--- src/rtl/if_pkg.sv ---
// ----------------------------------------------------------------------------
// if_pkg
// Shared types and helpers for the instruction-fetch sequencer.
//   state_e        : sequencer state (IDLE / RUN / FAULT)
//   fetch_entry_t  : one buffered fetch result {pc, instr}
//   pcLegal()      : word-aligned and within the instruction memory
// ----------------------------------------------------------------------------
package if_pkg;

    localparam int INSTR_W = 32;
    localparam int ADDR_W  = 32;

    typedef enum logic [1:0] {
        IDLE  = 2'd0,
        RUN   = 2'd1,
        FAULT = 2'd2
    } state_e;

    typedef struct packed {
        logic [ADDR_W-1:0]  pc;
        logic [INSTR_W-1:0] instr;
    } fetch_entry_t;

    // lastWord is the highest legal word address (memory size minus 4).
    function automatic logic pcLegal(input logic [ADDR_W-1:0] pc,
                                     input logic [ADDR_W-1:0] lastWord);
        return (pc[1:0] == 2'b00) && (pc <= lastWord);
    endfunction

endpackage

--- src/rtl/if_fetch_fifo.sv ---
// ----------------------------------------------------------------------------
// if_fetch_fifo
// Two-entry FIFO of fetch entries between the fetch sequencer and decode.
// Ports:
//   clk, rst_n      : clock, asynchronous active-low reset
//   push_i          : write push_data_i (ignored when full without a pop)
//   push_data_i     : entry to write
//   pop_i           : consume the head (ignored when empty)
//   flush_i         : discard all entries; wins over push
//   count_o         : number of buffered entries (0..2)
//   head_o          : oldest entry
// ----------------------------------------------------------------------------
module if_fetch_fifo
    import if_pkg::*;
#(
    parameter int DEPTH = 2
) (
    input  logic         clk,
    input  logic         rst_n,
    input  logic         push_i,
    input  fetch_entry_t push_data_i,
    input  logic         pop_i,
    input  logic         flush_i,
    output logic [1:0]   count_o,
    output fetch_entry_t head_o
);

    localparam logic [1:0] FULL_COUNT = 2'(DEPTH);

    fetch_entry_t mem_q [2];
    fetch_entry_t mem_d [2];
    logic         wrPtr_q, wrPtr_d;
    logic         rdPtr_q, rdPtr_d;
    logic [1:0]   count_q, count_d;
    logic         doPush;
    logic         doPop;

    // A pop frees a slot in the same cycle, so a full FIFO can push and pop
    // together and stay full.
    always_comb begin
        mem_d   = mem_q;
        wrPtr_d = wrPtr_q;
        rdPtr_d = rdPtr_q;
        count_d = count_q;
        doPop   = pop_i && (count_q != 2'd0);
        doPush  = push_i && ((count_q != FULL_COUNT) || doPop);

        if (flush_i) begin
            wrPtr_d = 1'b0;
            rdPtr_d = 1'b0;
            count_d = 2'd0;
        end else begin
            if (doPush) begin
                mem_d[wrPtr_q] = push_data_i;
                wrPtr_d        = ~wrPtr_q;
            end
            if (doPop) begin
                rdPtr_d = ~rdPtr_q;
            end
            count_d = count_q + {1'b0, doPush} - {1'b0, doPop};
        end
    end

    always_ff @(posedge clk or negedge rst_n) begin
        if (!rst_n) begin
            for (int i = 0; i < 2; i++) begin
                mem_q[i] <= '0;
            end
            wrPtr_q <= 1'b0;
            rdPtr_q <= 1'b0;
            count_q <= 2'd0;
        end else begin
            mem_q   <= mem_d;
            wrPtr_q <= wrPtr_d;
            rdPtr_q <= rdPtr_d;
            count_q <= count_d;
        end
    end

    assign count_o = count_q;
    assign head_o  = mem_q[rdPtr_q];

endmodule

--- src/rtl/if_fetch_ctrl.sv ---
// ----------------------------------------------------------------------------
// if_fetch_ctrl
// Instruction-fetch sequencer. Owns the PC, presents it to a combinational
// instruction memory and buffers {pc, word} pairs in a 2-entry FIFO toward
// decode. Supports start, redirect with flush, and a sticky fault on
// misaligned or out-of-range PCs.
// Ports:
//   clk, rst_n               : clock, asynchronous active-low reset
//   start                    : IDLE -> RUN pulse
//   redirect_valid/_pc       : load new PC and flush the buffer
//   imem_addr / imem_rdata   : instruction memory address and returned word
//   out_valid/ready/instr/pc : handshake toward decode
//   fault, fault_pc          : sticky fault flag and offending PC
//   busy                     : high in RUN
// ----------------------------------------------------------------------------
module if_fetch_ctrl
    import if_pkg::*;
#(
    parameter logic [31:0] RESET_PC   = 32'h0000_0000,
    parameter int          MEM_BYTES  = 128,
    parameter int          FIFO_DEPTH = 2
) (
    input  logic                clk,
    input  logic                rst_n,
    input  logic                start,
    input  logic                redirect_valid,
    input  logic [ADDR_W-1:0]   redirect_pc,
    output logic [ADDR_W-1:0]   imem_addr,
    input  logic [INSTR_W-1:0]  imem_rdata,
    output logic                out_valid,
    input  logic                out_ready,
    output logic [INSTR_W-1:0]  out_instr,
    output logic [ADDR_W-1:0]   out_pc,
    output logic                fault,
    output logic [ADDR_W-1:0]   fault_pc,
    output logic                busy
);

    localparam logic [ADDR_W-1:0] LAST_WORD  = ADDR_W'(MEM_BYTES - 4);
    localparam logic [1:0]        FULL_COUNT = 2'(FIFO_DEPTH);

    state_e            state_q, state_d;
    logic [ADDR_W-1:0] pc_q, pc_d;
    logic [ADDR_W-1:0] faultPc_q, faultPc_d;

    logic         fifoPush;
    logic         fifoFlush;
    logic         fifoPop;
    logic [1:0]   fifoCount;
    fetch_entry_t fifoHead;
    fetch_entry_t pushData;
    logic         outValid;

    assign outValid = (fifoCount != 2'd0);
    assign fifoPop  = outValid && out_ready;
    assign pushData = '{pc: pc_q, instr: imem_rdata};

    // Redirect overrides everything. A pop in the same cycle still counts as
    // accepted by decode; the flush then empties whatever is left. In RUN the
    // current PC is range-checked before any fetch so a bad PC never reaches
    // the buffer.
    always_comb begin
        state_d   = state_q;
        pc_d      = pc_q;
        faultPc_d = faultPc_q;
        fifoPush  = 1'b0;
        fifoFlush = 1'b0;

        if (redirect_valid) begin
            pc_d      = redirect_pc;
            fifoFlush = 1'b1;
            if (state_q == FAULT) begin
                if (pcLegal(redirect_pc, LAST_WORD)) begin
                    state_d = RUN;
                end else begin
                    faultPc_d = redirect_pc;
                end
            end
        end else begin
            case (state_q)
                IDLE: begin
                    if (start) begin
                        state_d = RUN;
                    end
                end
                RUN: begin
                    if (!pcLegal(pc_q, LAST_WORD)) begin
                        state_d   = FAULT;
                        faultPc_d = pc_q;
                        fifoFlush = 1'b1;
                    end else if ((fifoCount != FULL_COUNT) || fifoPop) begin
                        fifoPush = 1'b1;
                        pc_d     = pc_q + 32'd4;
                    end
                end
                FAULT: begin
                end
                default: begin
                    state_d = IDLE;
                end
            endcase
        end
    end

    always_ff @(posedge clk or negedge rst_n) begin
        if (!rst_n) begin
            state_q   <= IDLE;
            pc_q      <= RESET_PC;
            faultPc_q <= '0;
        end else begin
            state_q   <= state_d;
            pc_q      <= pc_d;
            faultPc_q <= faultPc_d;
        end
    end

    if_fetch_fifo #(
        .DEPTH(FIFO_DEPTH)
    ) u_fifo (
        .clk        (clk),
        .rst_n      (rst_n),
        .push_i     (fifoPush),
        .push_data_i(pushData),
        .pop_i      (fifoPop),
        .flush_i    (fifoFlush),
        .count_o    (fifoCount),
        .head_o     (fifoHead)
    );

    // Data outputs read as zero whenever nothing is buffered.
    assign imem_addr = pc_q;
    assign out_valid = outValid;
    assign out_instr = outValid ? fifoHead.instr : '0;
    assign out_pc    = outValid ? fifoHead.pc : '0;
    assign fault     = (state_q == FAULT);
    assign fault_pc  = faultPc_q;
    assign busy      = (state_q == RUN);

endmodule

--- config.mk ---
export PLATFORM = ihp-sg13g2
export DESIGN_NAME = if_fetch_ctrl
export DESIGN_NICKNAME = d
export VERILOG_FILES = /design/src/rtl/if_pkg.sv /design/src/rtl/if_fetch_fifo.sv /design/src/rtl/if_fetch_ctrl.sv
export SDC_FILE = /design/constraint.sdc
export NUM_CORES = 1
export LEC_CHECK = 0
export ABC_AREA = 1
export BUFFER_PORTS_ARGS = -buffer_cell sg13g2_buf_1
export CORE_UTILIZATION = 50
export DETAILED_ROUTE_END_ITERATION = 8
export PLACE_DENSITY = 0.71
export SYNTH_ARGS = -nofsm -noshare
export SYNTH_HDL_FRONTEND = slang
export SYNTH_HIERARCHICAL = 1
export SYNTH_SLANG_ARGS = --single-unit
--- constraint.sdc ---
create_clock -name clk -period 1.7 [get_ports clk]
set_input_delay 0.17 -clock clk [delete_from_list [all_inputs] [get_ports clk]]
set_output_delay 0.17 -clock clk [all_outputs]
set_load 0.01 [all_outputs]
==> results of run 1 <==
==> layout by cell type (no fill, tap or decap), types with 3 or more instances in the layout <==
cell type      instances
buf_1                308
nand2_1              194
dfrbpq_1             187
inv_1                 95
nor2_1                95
mux2_1                83
o21ai_1               77
a21oi_1               71
nor2b_1               69
buf_8                 45
nand3_1               40
dlygate4sd3_1         38
buf_2                 29
buf_16                17
nor2_2                12
dfrbpq_2              11
buf_4                 10
nand2_2                7
nand2b_1               3
==> state kept, by name, indices dropped and copies added, names as in the netlist <==
register,cells
state_q,2
fault_pc,32
imem_addr,32
u_fifo/rdPtr_q,1
u_fifo/mem_q,128
u_fifo/count_o,2
u_fifo/wrPtr_q,1
==> where the power goes <==
| group | switching (uW) | internal (uW) |
|---|---|---|
| Sequential | 177 | 6900 |
| Combinational | 781 | 524 |
| Clock | 1410 | 2800 |
==> repair_timing <==
item	4_1_cts	5_1_grt
resized for setup	5	47
endpoints found under the hold margin	66	1
hold buffers	37	1
endpoints found under the setup margin	89	146
setup buffers	2	7
pin swaps	1	13
gates cloned	0	0
==> metal layers <==
metal	share of wire, %	vias to the layer above	GRT usage [%]
Metal1	-	4187	-
Metal2	51	3523	22.2
Metal3	47	78	16.7
Metal4	1.3	0	0.0544
Metal5	0	-	0
==> per-stage QoR <==
stage | setup WS [ps] | area (sq um) | setup TNS (ps)
final | 106 | 21600 | 0
after detailed placement | -28.8 | 19200 | -174
after CTS | 5.26 | 21400 | 0
after floorplan | 217 | 17200 | 0
after global routing | -47.3 | 21600 | -994
after global placement | 85.1 | 19200 | 0
==> logic make-up after synthesis <==
group	count (synthesis)	share of synthesized area [%]
AND/OR/NAND/NOR	425	19.4
flip-flops	198	56.5
AO/OA/AOI/OAI	153	8.18
multiplexers	83	8.78
buffers and inverters	151	7.10
==> synthesized netlist by cell type, drive strengths merged, types with 3 or more instances <==
cell,number,share of area (%)
a21oi,72,3.8
nand2,201,8.6
o21ai,77,4.1
inv,91,2.9
nand2b,3,0.16
buf,60,4.2
nor3,3,0.20
nor2,107,4.5
nor2b,69,3.6
dfrbpq,198,57
nand3,40,2.1
mux2,83,8.8
==> area by class of cell <==
class	instances	share of cell area, %
Clock inverter	6	0.151
Clock buffer	49	6.95
Inverter	91	2.31
Sequential cell	198	44.9
Multi-Input combinational cell	661	29.1
Timing Repair Buffer	398	16.6
==> worst paths after layout <==
kind,slack [ps],start,to
min reg2reg,290,u_fifo/mem_q[49],u_fifo/mem_q[49]
max in group asynchronous,1000,rst_n,u_fifo/mem_q[9]
max,110,imem_addr[10],u_fifo/mem_q[29]
min,30,redirect_pc[26],imem_addr[26]
max reg2reg,110,imem_addr[10],u_fifo/mem_q[29]
min in group asynchronous,230,rst_n,u_fifo/mem_q[104]
==> qor.csv, run 1 <==
metric,value,unit
Metal4 wire length,465,microns
relative slew slack,90.4,%
tap cells,0,
Nets,1468,
P&R area growth vs syn,26.1,%
gate count after technology mapping,1010,
worst path bufs/invs,4,
worst reg2reg path depth,13,
RD Place Congestion,0.576,
final setup fails,0,
DR iter-0 viols,299,
CTS tree,built,
Final min period,1590,ps
Residual DRC,0,
Worst-Margin Slew,241,ps
"CTS clk-pin slew, worst paths",30,ps
worst min-delay path class,in2reg,
largest net degree at the start of global routing,17,
vias in the first global route,8514,
maxcap violations,0,
CP Cell Sequence,"nor2_1, nand2_1, nor2_2, nand2_2, nor2_2, buf_1, o21ai_1, nor2b_1, nand3_1, buf_8, buf_8, buf_4, o21ai_1",
Synthesis Warnings,4,
Die Footprint,0.0485,sq mm
Total Wirelength,35100,microns
Worst VDD drop,9900,uV
fmax,627,MHz
# rows,48,
CP Max Fanout,8,
Reg area,0.00972,sq mm
Avg WL per Cell,25.0,microns
period utilisation layout,93.8,%
CP startpoint kind,flip-flop,
final setup skew,7.97,ps
Via density,5.55,
H-tree depth,5,
status,"complete, but fails checks",
CTS Buf Count,49,
first-pass GRT wire length,55000,microns
pins over their fanout limit,1,
Die W,220,microns
GR Overflow Total,0,
# port buffers,199,
Die H,220,microns
Metal3 routed WL,16600,microns
share of cells above drive strength 1,9.62,%
Final Hold Vio Count,0,
Pre-antenna DRT Iters,5,
total chip power,12600,uW
power density cells,582,mW/mm^2
Mapped Nets,1079,
Worst EP arrival,1820,ps
"slowest stage delay, CP",210,ps
Antenna Nets Post-Route,0,
fin util,64.5,%
core area,0.0335,sq mm
post-synthesis sequential area ratio,56.5,%
Max clock buf depth,3,
failing checks,max-fanout violations,
Syn Std Cell Area,0.0172,sq mm
multi-input logic area,0.00629,sq mm
synth unique cells,22,
"flops & latches, synth",198,
CTS Sinks,198,
crit path capture type,flip-flop,
Tot GR Track Use,9.63,%
critical path's slowest cell,dfrbpq_2,
Lkg Pwr,0.883,uW
Final Non-Filler Cells,1403,
wire length on Metal2,17900,microns
mean post-synth cell area,17.0,sq um
hold_ws,27.8,ps
initial antenna violation count,0,
dominant synthesized flop cell,dfrbpq_1,
Crit Path Class,reg2reg,
max-slew violation count,0,
clock latency on the worst-skew pair,370,ps
"CP delay by family, top",simple AND/OR/NAND/NOR gates,
hold-critical path depth,2,
clock root buffer,buf_8,
Ports,200,
Antenna Cells,0,
unrepaired setup endpoints after global routing,true,
final-layout fill cell count,1675,
WP depth,13,
dpl cells,1301,
via count,7788,
WP data required,1930,ps
Initial Util,51.2,%
DP HPWL,27100,microns
Power figures use the tool's default switching activity.
==> run 2: changes to the inputs <==
MAX_ROUTING_LAYER = Metal4   (was default)
PLACE_DENSITY = 0.87   (was 0.71)
==> qor.csv, run 2 (synthesis gave the netlist of run 1 again) <==
metric,value,unit
CTS Sinks,198,
final setup fails,0,
Switching Fraction,18.8,%
GR Overflow Total,0,
initial antenna violation count,0,
clock root buffer,buf_8,
final-layout fill cell count,1552,
Die W,220,microns
Total Wirelength,37200,microns
crit path capture type,flip-flop,
Finished Cell Area,0.0222,sq mm
Metal4 usage,0.181,%
hold_ws,22.0,ps
worst reg2reg path endpoint,u_fifo/mem_q[52],
clock latency on the worst-skew pair,370,ps
Most Crowded Layer GR,Metal2,
H-tree depth,5,
Max clock buf depth,3,
WP data required,1950,ps
first-pass GRT wire length,56400,microns
reg2reg start,imem_addr[1],
internal power,10200,uW
max-slew violation count,0,
Die H,220,microns
Avg WL per Cell,26.3,microns
clock power share,33.4,%
period utilisation layout,96.2,%
Die Footprint,0.0485,sq mm
Antenna Cells,0,
worst reg2reg path depth,14,
via count,8059,
Top reg by flops,u_fifo/mem_q,
final setup TNS,0,ps
"reg-to-reg slack, setup",60,ps
# port buffers,199,
CTS tree,built,
Lkg Pwr,0.882,uW
Worst-Margin Slew,308,ps
share of cells above drive strength 1,10.2,%
crit path from,imem_addr[1],
multi-input logic area,0.00631,sq mm
Via density,5.69,
Placed Area,0.0192,sq mm
Initial Util,51.2,%
"leading cell type in the layout, fill and taps excluded",buf_1,
Crit Path Class,reg2reg,
Pre-antenna DRT Iters,5,
Worst EP arrival,1880,ps
combinational share of power,10.5,%
max reg flops,128,
P&R area growth vs syn,29.7,%
unrepaired setup endpoints after global routing,true,
Antenna Nets Post-Route,0,
CP Max Fanout,8,
failing checks,max-fanout violations,
DP HPWL,27900,microns
Final Hold Vio Count,0,
CTS Buf Count,49,
maxcap violations,0,
pins over their fanout limit,1,
core area,0.0335,sq mm
# rows,48,
worst min-delay path class,in2reg,
largest net degree at the start of global routing,17,
RD Place Congestion,0.711,
Worst VDD drop,11100,uV
Setup crit end,u_fifo/mem_q[52],
Seq pwr share,56.1,%
Reg area,0.00971,sq mm
Final min period,1640,ps
Residual DRC,0,
Nets,1481,
DR iter-0 viols,409,
Ports,200,
Tot GR Track Use,13.8,%
CP startpoint kind,flip-flop,
final setup skew,6.03,ps
GR Util Metal3,16.1,%
"CTS clk-pin slew, worst paths",30,ps
relative slew slack,87.7,%
tap cells,0,
GRT Metal2 Usage,24.4,%
Switching Power,2360,uW
fmax,611,MHz
most frequent cells in the layout,"buf_1 (309), nand2_1 (196), dfrbpq_1 (195)",
vias in the first global route,8392,
status,"complete, but fails checks",
power density cells,565,mW/mm^2
run 2: final cells by class:
cell class                      count  share of cell area [%]
Multi-Input combinational cell    661                    28.4
Clock inverter                      6                   0.147
Timing Repair Buffer              411                    18.8
Clock buffer                       49                    6.76
Inverter                           91                    2.24
Sequential cell                   198                    43.6
run 2: power groups by stage:
stage | clock network, uW | registers (uW) | logic [uW]
after floorplan | 0 | 7170 | 578
after global placement | 0 | 7090 | 1230
after detailed placement | 0 | 7110 | 1220
after CTS | 4240 | 7050 | 1310
after global routing | 4440 | 7080 | 1460
final | 4200 | 7050 | 1310
run 2: metrics by stage:
stage	setup slack [ps]	total power [uW]	util [%]	std cells
after global placement	24.9	8310	57.2	1305
after detailed placement	-245	8330	57.3	1306
after global routing	-85.8	13000	66.4	1416
final	64.1	12600	66.4	1416
after floorplan	217	7750	-	1010
after CTS	0.0601	12600	64.1	1410
run 2: worst min-delay path by stage:
stage / startpoint / to / depth (start not counted)
after floorplan: rst_n / fault_pc[0] / 0
after global placement: u_fifo/mem_q[21] / u_fifo/mem_q[21] / 2
after detailed placement: u_fifo/mem_q[22] / u_fifo/mem_q[22] / 2
after CTS: redirect_pc[0] / imem_addr[0] / 3
after global routing: redirect_pc[27] / imem_addr[27] / 2
final: redirect_pc[18] / imem_addr[18] / 3
run 2: worst max-delay path, cell delays in order, from the launching register on:
cell and delay (ps):
dfrbpq_1 180, inv_2 30, nand3b_1 130, nor2_1 90
nand2_1 70, nor2_2 80, nand3_1 110, nor2_2 110
buf_2 110, nand3_1 110, buf_8 120, buf_8 90
buf_1 120, nand2_1 80, o21ai_1 60
run 2: layer usage:
metal	vias to the layer above	wire length, microns
Metal5	-	0
Metal4	0	1040
Metal2	3667	19600
Metal3	175	16600
Metal1	4217	-
run 2: what timing repair did:
item | in CTS | in global routing
setup buffers | 14 | 11
endpoints found under the hold margin | 63 | 1
resized for setup | 16 | 96
pin swaps | 5 | 17
setup endpoints to repair | 80 | 147
hold buffers | 35 | 1
gates cloned | 0 | 0
